===== src/rtl/store_aligner.sv =====
// Store data aligner: lane-shifts rs2 data and byte enables into word-aligned memory writes.
// Optional MISALIGNED_SPLIT_EN issues boundary-crossing stores as two writes; otherwise they are rejected.
module store_aligner (
    input  logic        clk,
    input  logic        rst,
    input  logic        store_req,
    input  logic [31:0] store_addr,
    input  logic [31:0] store_data,
    input  logic [2:0]  funct3,
    output logic        store_ready,
    output logic        store_done,
    output logic        store_misaligned,
    output logic [31:0] mem_address,
    output logic [31:0] mem_wdata,
    output logic [3:0]  mem_byte_enable,
    output logic        mem_write,
    input  logic        mem_resp
);

`ifdef MISALIGNED_SPLIT_EN
    localparam logic split_en = 1'b1;
`else
    localparam logic split_en = 1'b0;
`endif

    typedef enum logic [2:0] {
        F3_SB = 3'b000,
        F3_SH = 3'b001,
        F3_SW = 3'b010
    } store_funct3_t;

    typedef enum logic [1:0] {
        IDLE  = 2'd0,
        WR_LO = 2'd1,
        WR_HI = 2'd2,
        DONE  = 2'd3
    } state_t;

    state_t      state_reg, state_next;
    logic [29:0] word_addr_reg;
    logic [31:0] lo_data_reg, hi_data_reg;
    logic [3:0]  lo_be_reg, hi_be_reg;
    logic        spill_reg;
    logic        mis_reg;

    logic        valid_c;
    logic [3:0]  base_mask_c;
    logic [31:0] sized_data_c;
    logic [63:0] shifted_c;
    logic [7:0]  mask8_c;
    logic        spill_c;
    logic        accept_c;

    always_comb begin
        valid_c      = 1'b1;
        base_mask_c  = 4'b0000;
        sized_data_c = 32'd0;
        case (funct3)
            F3_SB: begin
                base_mask_c  = 4'b0001;
                sized_data_c = {24'd0, store_data[7:0]};
            end
            F3_SH: begin
                base_mask_c  = 4'b0011;
                sized_data_c = {16'd0, store_data[15:0]};
            end
            F3_SW: begin
                base_mask_c  = 4'b1111;
                sized_data_c = store_data;
            end
            default: valid_c = 1'b0;
        endcase
    end

    // A 64-bit window spanning two words absorbs the shift; the high half is the spill.
    assign shifted_c = {32'd0, sized_data_c} << {store_addr[1:0], 3'b000};
    assign mask8_c   = {4'b0000, base_mask_c} << store_addr[1:0];
    assign spill_c   = |mask8_c[7:4];
    assign accept_c  = (state_reg == IDLE) && store_req;

    always_ff @(posedge clk or posedge rst) begin
        if (rst) begin
            state_reg     <= IDLE;
            word_addr_reg <= 30'd0;
            lo_data_reg   <= 32'd0;
            hi_data_reg   <= 32'd0;
            lo_be_reg     <= 4'd0;
            hi_be_reg     <= 4'd0;
            spill_reg     <= 1'b0;
            mis_reg       <= 1'b0;
        end else begin
            state_reg <= state_next;
            if (accept_c) begin
                word_addr_reg <= store_addr[31:2];
                lo_data_reg   <= shifted_c[31:0];
                hi_data_reg   <= shifted_c[63:32];
                lo_be_reg     <= mask8_c[3:0];
                hi_be_reg     <= mask8_c[7:4];
                spill_reg     <= spill_c;
                mis_reg       <= valid_c && spill_c && !split_en;
            end
        end
    end

    always_comb begin
        state_next = state_reg;
        case (state_reg)
            IDLE: begin
                if (store_req) begin
                    if (!valid_c || (spill_c && !split_en))
                        state_next = DONE;
                    else
                        state_next = WR_LO;
                end
            end
            WR_LO: begin
                if (mem_resp)
                    state_next = (spill_reg && split_en) ? WR_HI : DONE;
            end
            WR_HI: begin
                if (mem_resp)
                    state_next = DONE;
            end
            DONE:    state_next = IDLE;
            default: state_next = IDLE;
        endcase
    end

    logic [31:0] sel_addr;
    logic [31:0] sel_data;
    logic [3:0]  sel_be;

    always_comb begin
        mem_write = 1'b0;
        sel_addr  = 32'd0;
        sel_data  = 32'd0;
        sel_be    = 4'd0;
        case (state_reg)
            WR_LO: begin
                mem_write = 1'b1;
                sel_addr  = {word_addr_reg, 2'b00};
                sel_data  = lo_data_reg;
                sel_be    = lo_be_reg;
            end
            WR_HI: begin
                mem_write = 1'b1;
                sel_addr  = {word_addr_reg + 30'd1, 2'b00};
                sel_data  = hi_data_reg;
                sel_be    = hi_be_reg;
            end
            default: ;
        endcase
    end

    // Disabled lanes are forced to zero regardless of what the data register holds.
    generate
        for (genvar gi = 0; gi < 4; gi++) begin : g_lane
            assign mem_wdata[8*gi +: 8] = sel_be[gi] ? sel_data[8*gi +: 8] : 8'h00;
        end
    endgenerate

    assign mem_address      = sel_addr;
    assign mem_byte_enable  = sel_be;
    assign store_ready      = (state_reg == IDLE);
    assign store_done       = (state_reg == DONE);
    assign store_misaligned = (state_reg == DONE) && mis_reg;

endmodule

===== config.mk =====
export PLATFORM = asap7
export DESIGN_NAME = store_aligner
export DESIGN_NICKNAME = d
export VERILOG_FILES = /design/src/rtl/store_aligner.sv
export SDC_FILE = /design/constraint.sdc
export NUM_CORES = 1
export LEC_CHECK = 0
export BUFFER_PORTS_ARGS = -buffer_cell BUFx2_ASAP7_75t_R
export CORE_UTILIZATION = 35
export CORNER = TC
export CTS_BUF_LIST = BUFx8_ASAP7_75t_R
export DETAILED_ROUTE_END_ITERATION = 10
export SYNTH_ARGS = -nofsm -noshare
export SYNTH_HDL_FRONTEND = slang
export SYNTH_SLANG_ARGS = --single-unit

===== constraint.sdc =====
# times in ps, capacitances in fF
create_clock -name clk -period 620 [get_ports clk]
set_input_delay 124 -clock clk [delete_from_list [all_inputs] [get_ports clk]]
set_output_delay 124 -clock clk [all_outputs]
set_load 1 [all_outputs]

==> flow_metrics.tcl, run 1 <==
set metrics [dict create \
    hold_slack_ps 63.5 \
    synth-async-reset-ratio_pct 100 \
    vias 6999 \
    final_util_pct 42.6 \
    yosysWarningCount 1 \
    gp_congestion 0.571 \
    areaGrowthSynthToFinish_pct 19.1 \
    period_minus_slack_ps 544 \
    cts_hold_buf 0 \
    ant_nets 0 \
    syn_area_um2 89.3 \
    start_util_pct 35.8 \
    clk_latency_ps 56 \
    fmax_ghz 1.84 \
    hold_path.startpoint "hi_be_reg[0]" \
    power_density_nw_per_um2 9190 \
    place.port_buffers 140 \
    synth_top_cell_by_area "DFFASRHQNx1" \
    fp.dieH_um 18.0 \
    synthTopCellsByArea "DFFASRHQNx1 (40%), OA21x2 (5.6%), NAND2x1 (5.1%), OA22x2 (4.4%), NOR2x1 (4.1%)" \
    netlist_instances 644 \
    startpoint "state_reg[0]" \
    finalNonFillerCells 961 \
    dr_wl_m4_um 263 \
    ir_drop_uv 3960 \
    grt_usage_pct 8.56 \
    largest_reg_flops 32 \
    cts.htree.levels 3 \
    crit_arrival_ps 420 \
    diodes 0 \
    place_ws_ps 137 \
    setup_violations 0 \
    final_common_cell "BUFx2" \
    cts_resized 0 \
    fin_skew_ps 3.67 \
    synth_flop_cell "DFFASRHQNx1" \
    overflow 0 \
    dpl.cell_count 945 \
    root_buffer "BUFx8" \
    timing_worst_setup_path_type "flip-flop to primary output" \
    grt_pass1_wl_mm 3.50 \
    final_cell_area_um2 106 \
    grt_pass1_vias 6278 \
    clk_pin_slew_worst_paths_ps 20 \
    cts_tree "built" \
    avgSynthCellArea_um2 0.139 \
    outcome "complete, no violations" \
    ios 143 \
    fin_ws_ps 75.9 \
    drtPass1Iterations 4 \
    tns_ps 0 \
    wl_mm 2.32 \
    worstSetupEndpointType "primary output" \
    hp-class "flip-flop to flip-flop" \
    cp_max_fo 25 \
    start_kind "flip-flop" \
    ys_seq_area_share_pct 40.3 \
    layout-drive-gt1-share_pct 37.5 \
    worstMarginPinSlew_ps 188 \
    fillers 1342 \
    synth.ff_latch_count 95 \
    leakagePower_nw 72.5 \
    nets 911 \
    dpl_cell_area_um2 104 \
    drtIter0Drc 170 \
    fin_crit_sh_pct 87.8 \
    wl_m3_mm 1.09 \
    netlist.area_leader.share_pct 40.3 \
    wl_per_cell_um 2.42 \
    drc 0 \
    grt_max_degree 59 \
    slew_headroom_pct 41.3 \
    vias_per_cell 7.28 \
    coreArea_um2 249 \
    cp.required_ps 496 \
    clkSinkCount 95 \
    core.rowCount 58 \
    drv_slew 0 \
    power_mw 0.977 \
    reg2reg_from "state_reg[1]" \
    post-cts-setup-buffer-count 0 \
    cts.path.max_buffers 2 \
    drv_cap 0 \
    wl_m2_um 904 \
    hold_viol 0 \
    die-area_um2 323 \
    cts_inserted_buffers 9 \
    final_cell_mix "BUFx2 (140), DFFASRHQNx1 (95), TIEHIx1 (95)" \
    hpwl_mm 1.66 \
    rsz0062_at_grt "no" \
    die_w_um 18.0 \
    synth_cell_type_count 37 \
]
==> area by class of cell <==
class	instances	area (um^2)	share of cell area, %
clock inverters	6	1.08	1.01
inverters	59	2.61	2.45
tie cells	97	4.24	3.99
multi-input cells	433	46.4	43.6
repair buffers	145	10.9	10.2
flip-flops and latches	95	36.0	33.9
well taps	116	3.38	3.18
clock buffers	10	1.75	1.64
==> cells by family after synthesis <==
family,after synthesis,share of synthesized area [%]
other,2,0.0980
AOI/OAI and AO/OA,195,26.8
buffers and inverters,114,7.61
and+or+nand+nor,231,23.9
xor gates and xnor gates,7,1.26
DFF,95,40.3
==> final timing paths <==
kind / end / slack [ps] / depth (start not counted)
setup / recovery: mem_wdata[2] / 76 / 5
max in group asynchronous: word_addr_reg[26] / 404 / 3
hold reg to reg: hi_be_reg[0] / 64 / 1
hold / removal: hi_be_reg[0] / 64 / 1
setup reg to reg: word_addr_reg[25] / 182 / 6
min in group asynchronous: word_addr_reg[14] / 94 / 2
==> per-layer routing <==
layer  global-route usage (%)  vias to the layer above  part of all wire (%)
M7                          0                        -                     0
M6                          0                        0                     0
M5                       1.86                        0                   2.6
M4                       2.95                       71                    11
M3                       16.3                      500                    47
M2                       20.9                     3845                    39
M1                          -                     2583                     -
==> Yosys cell counts (3+ instances only) <==
library cell and instances:
OA22x2 27, AND3x1 24, OR5x1 7, OA31x2 10
DFFASRHQNx1 95, AND4x1 10, NAND2x1 52, BUFx2 49
OA211x2 7, XOR2x2 5, AO21x1 25, NOR2x1 42
OA21x2 49, BUFx3 4, INVx1 59, AND5x1 10
AOI21x1 5, OR4x1 8, OR3x1 24, AO22x1 24
AND2x2 32, AO221x1 3, AO32x1 17, OAI21x1 20
OR2x2 15, AO222x2 5
==> worst max-delay path, cell delays in order (launching register included) <==
cell,delay [ps]
DFFASRHQNx1,93
INVx1,48
NAND2x1,98
OA22x2,71
NOR2x1,21
BUFx2,23
==> power by group <==
group / switching (mW) / internal, mW
Clock: 0.0737 / 0.0617
Combinational: 0.240 / 0.263
Sequential: 0.0814 / 0.258
Total: 0.395 / 0.582
Power figures use the tool's default switching activity.
==> run 2, diff against run 1 <==
Settings changed: REMOVE_ABC_BUFFERS from default to 1.
==> flow_metrics.tcl, run 2 (synthesis results as in run 1) <==
set metrics [dict create \
    fillers 1394 \
    clk_pin_slew_worst_paths_ps 21 \
    grt_usage_pct 8.73 \
    diodes 0 \
    ff2ff_setup_slack_ps 247 \
    crit_arrival_ps 411 \
    cts.path.max_buffers 2 \
    outcome "complete, no violations" \
    fmax_ghz 1.87 \
    path_cells "INVx1, NAND2x1, BUFx3, OA22x2, NOR2x1, BUFx2" \
    r2r_end "lo_data_reg[30]" \
    holdPathEnd "hi_be_reg[0]" \
    power_mw 0.974 \
    drc 0 \
    hold_path_depth 1 \
    fin_skew_ps 3.99 \
    layout-drive-gt1-share_pct 37.6 \
    timing_worst_setup_path_type "flip-flop to primary output" \
    areaGrowthSynthToFinish_pct 18.8 \
    final_common_cell "BUFx2" \
    final_cell_area_um2 106 \
    hold_viol 0 \
    final_util_pct 42.5 \
    hpwl_mm 1.66 \
    fp.dieH_um 18.0 \
    drv_slew 0 \
    drtIter0Drc 170 \
    drtPass1Iterations 6 \
    wl_m2_um 916 \
    cp.required_ps 496 \
    gp_congestion 0.550 \
    regArea_um2 36.0 \
    vias_per_cell 7.29 \
    root_buffer "BUFx8" \
    core.rowCount 58 \
    clk_latency_ps 57 \
    setup_violations 0 \
    hp-class "flip-flop to flip-flop" \
    period_minus_slack_ps 535 \
    die-area_um2 323 \
    place.port_buffers 140 \
    fin_crit_sh_pct 86.4 \
    worstSetupEndpointType "primary output" \
    grt_max_degree 75 \
    cts_resized 0 \
    rsz0062_at_grt "no" \
    place_ws_ps 150 \
    crit_slowest_cell "DFFASRHQNx1" \
    cts_tree "built" \
    power_density_nw_per_um2 9180 \
    ir_drop_uv 4110 \
    cts_hold_buf 0 \
    ios 143 \
    largest_reg_flops 32 \
    worstRegToRegCells 5 \
    cts_inserted_buffers 9 \
    dpl_cell_area_um2 103 \
    overflow 0 \
    grt_pass1_vias 6259 \
    grt_pass1_wl_mm 3.56 \
    wl_mm 2.35 \
    wl_per_cell_um 2.44 \
    critPathMaxStageDelay_ps 94 \
    nets 911 \
    ant_nets 0 \
    clkSinkCount 95 \
    dr_wl_m4_um 269 \
    hold_path.startpoint "hi_be_reg[0]" \
    reg2reg_from "state_reg[1]" \
    fin_ws_ps 84.5 \
    coreArea_um2 249 \
    cts.htree.levels 3 \
    start_kind "flip-flop" \
    multi_input_area_um2 46.4 \
    hold_slack_ps 63.1 \
    final_cell_mix "BUFx2 (140), DFFASRHQNx1 (95), TIEHIx1 (95)" \
    post-cts-setup-buffer-count 0 \
    die_w_um 18.0 \
    slew_headroom_pct 22.0 \
    vias 7008 \
    start_util_pct 35.8 \
    leakagePower_nw 71.8 \
    cp_max_fo 19 \
    wl_m3_mm 1.09 \
    worstMarginPinSlew_ps 250 \
    drv_cap 0 \
]
==> run 2: how the worst max path moves through the flow <==
stage / slack, ps / cells after the start / from / to
global placement: 155 / 6 / state_reg[0] / mem_wdata[22]
global route: 69 / 6 / state_reg[0] / mem_wdata[2]
detailed placement: 150 / 6 / state_reg[0] / mem_wdata[6]
finish: 85 / 6 / state_reg[0] / mem_wdata[2]
floorplan: -68 / 4 / state_reg[1] / lo_data_reg[24]
CTS: 85 / 6 / state_reg[0] / mem_wdata[6]
==> run 2: report_power, final <==
group	leakage, nW	internal [mW]	switching (mW)	total, mW
Clock	3.12	0.0573	0.0762	0.133
Combinational	52.8	0.262	0.239	0.501
Sequential	15.9	0.258	0.0815	0.339
==> run 2: final cells by class <==
cell class | instances | area share [%]
clock buffers | 9 | 1.48
clock inverters | 7 | 1.11
inverters | 59 | 2.46
multi-input cells | 433 | 43.8
flip-flops and latches | 95 | 34.0
well taps | 116 | 3.19
tie cells | 97 | 4.00
repair buffers | 145 | 10.0
==> run 2: worst max-delay path, delay by kind of cell (launching register included) <==
family | cells | cell delay (ps)
compound gates | 1 | 30
buf+inv | 3 | 128
flops | 1 | 94
simple gates | 2 | 99
==> run 2: routing by layer <==
layer,track usage [%],part of all wire (%),vias to the layer above
M7,0,0,-
M6,0,0,0
M5,1.79,2.9,0
M4,3.63,11,70
M3,16.8,47,452
M2,20.7,39,3903
M1,-,-,2583
==> run 2: per-stage QoR <==
step / instances / setup TNS, ps
after floorplan: 684 / -2484
after CTS: 961 / 0
final: 961 / 0
after global placement: 945 / 0
after detailed placement: 945 / 0
after global routing: 961 / 0
==> run 3, diff against run 2 <==
==> constraint.sdc (replaced) <==
# times in ps, capacitances in fF
create_clock -name clk -period 620 [get_ports clk]
set_input_delay 62 -clock clk [delete_from_list [all_inputs] [get_ports clk]]
set_output_delay 62 -clock clk [all_outputs]
set_load 1 [all_outputs]
==> flow_metrics.tcl, run 3 (synthesis results as in run 1) <==
set metrics [dict create \
    outcome "complete, no violations" \
    r2r_end "lo_data_reg[24]" \
    die_w_um 18.0 \
    grt_pass1_wl_mm 3.45 \
    slew_headroom_pct 37.1 \
    reg2reg_from "state_reg[1]" \
    drv_cap 0 \
    areaGrowthSynthToFinish_pct 18.3 \
    fin_skew_ps 2.79 \
    grt_pass1_vias 6198 \
    dpl_cell_area_um2 103 \
    cp-endpoint "mem_wdata[2]" \
    worstMarginPinSlew_ps 201 \
    wl_mm 2.32 \
    cts_hold_buf 0 \
    largest_reg_flops 32 \
    hp-class "input pin to flip-flop" \
    ir_drop_uv 3680 \
    p_int_mw 0.579 \
    power_mw 0.967 \
    cp_max_fo 25 \
    layout-drive-gt1-share_pct 37.5 \
    wl_per_cell_um 2.42 \
    final_cell_area_um2 106 \
    ant_nets 0 \
    power_density_nw_per_um2 9150 \
    post-cts-setup-buffer-count 0 \
    rsz0062_at_grt "no" \
    cts_inserted_buffers 9 \
    p_seq_share_pct 35.1 \
    start_util_pct 35.8 \
    clk_pin_slew_worst_paths_ps 19 \
    wl_m3_mm 1.08 \
    start_kind "flip-flop" \
    place.port_buffers 140 \
    gp_congestion 0.545 \
    drv_slew 0 \
    final_common_cell "BUFx2" \
    swShare_pct 40.0 \
    core.rowCount 58 \
    coreArea_um2 249 \
    clk_latency_ps 55 \
    vias_per_cell 7.29 \
    leakagePower_nw 72.0 \
    overflow 0 \
    dr_wl_m4_um 273 \
    setup_violations 0 \
    hold_viol 0 \
    crit_arrival_ps 425 \
    final_util_pct 42.4 \
    wl_m2_um 911 \
    root_buffer "BUFx8" \
    die-area_um2 323 \
    cts.path.max_buffers 2 \
    drc 0 \
    cp.required_ps 558 \
    worstSetupEndpointType "primary output" \
    cts.htree.levels 3 \
    fp.dieH_um 18.0 \
    drtIter0Drc 176 \
    nets 911 \
    cts_tree "built" \
    ff2ff_setup_slack_ps 209 \
    period_minus_slack_ps 487 \
    grt_usage_pct 8.53 \
    drtPass1Iterations 4 \
    p_clk_share_pct 12.9 \
    vias 7007 \
    diodes 0 \
    cts_resized 0 \
    clkSinkCount 95 \
    startpoint "state_reg[0]" \
    final_cell_mix "BUFx2 (140), DFFASRHQNx1 (95), TIEHIx1 (95)" \
    hpwl_mm 1.63 \
    ios 143 \
    fin_crit_sh_pct 78.6 \
    power.net_switching_mw 0.387 \
    pwr-share-comb_pct 52.0 \
    grt_max_degree 65 \
    worstRegToRegCells 5 \
    timing_worst_setup_path_type "flip-flop to primary output" \
    fmax_ghz 2.05 \
]
[run 3: changes by cell type in the layout (fill, tap and decap cells not counted)]
cell	delta
INVx2	+1
BUFx6f	+1
INVx3	+1
INVx8	-1
INVx5	+1
BUFx8	+1
CKINVDCx5p33	-2
INVx6	-2
BUFx3	-2
INVx1	+1
BUFx10	+1
[run 3: through the flow]
step           hold WS [ps]  worst slack (ps)  TNS, ps  instances
6_report               27.0               133        0        961
4_1_cts                25.6               132        0        961
3_3_place_gp           63.2               200        0        945
2_1_floorplan          59.0             -67.8    -2484        684
5_1_grt                24.1               115        0        961
3_5_place_dp           62.8               195        0        945
[run 3: layer usage]
metal | share of wire [%] | track usage (%) | vias to the layer above
M1 | - | - | 2583
M2 | 39 | 20.8 | 3906
M3 | 46 | 16.0 | 457
M4 | 12 | 3.43 | 61
M5 | 2.5 | 1.73 | 0
M6 | 0 | 0 | 0
M7 | 0 | 0 | -
[run 3: power by group through the flow]
stage	combinational (mW)	clock, mW	sequential (mW)
2_1_floorplan	0.379	0	0.332
3_3_place_gp	0.503	0	0.343
5_1_grt	0.529	0.132	0.345
6_report	0.502	0.125	0.339
3_5_place_dp	0.505	0	0.343
4_1_cts	0.506	0.127	0.339
[run 3: layout make-up]
cell class	count	area, um^2
Fill cell	1324	144
Multi-Input combinational cell	433	46.4
Sequential cell	95	36.0
Timing Repair Buffer	145	10.8
Tie cell	97	4.24
Tap cell	116	3.38
Inverter	59	2.61
Clock buffer	10	1.75
Clock inverter	6	0.437
[run 3: worst min-delay path by stage]
stage / startpoint / endpoint / cells after the start
after detailed placement: hi_be_reg[0] / hi_be_reg[0] / 1
after floorplan: hi_be_reg[0] / hi_be_reg[0] / 1
after global placement: hi_be_reg[0] / hi_be_reg[0] / 1
final: store_addr[25] / word_addr_reg[23] / 2
after CTS: store_data[2] / lo_data_reg[2] / 2
after global routing: store_addr[25] / word_addr_reg[23] / 2
[run 3: worst max-delay path: stages, from the launching register on]
cell and delay, ps:
DFFASRHQNx1 93, INVx1 47, NAND2x1 103, OA22x2 73
NOR2x1 23, BUFx2 24
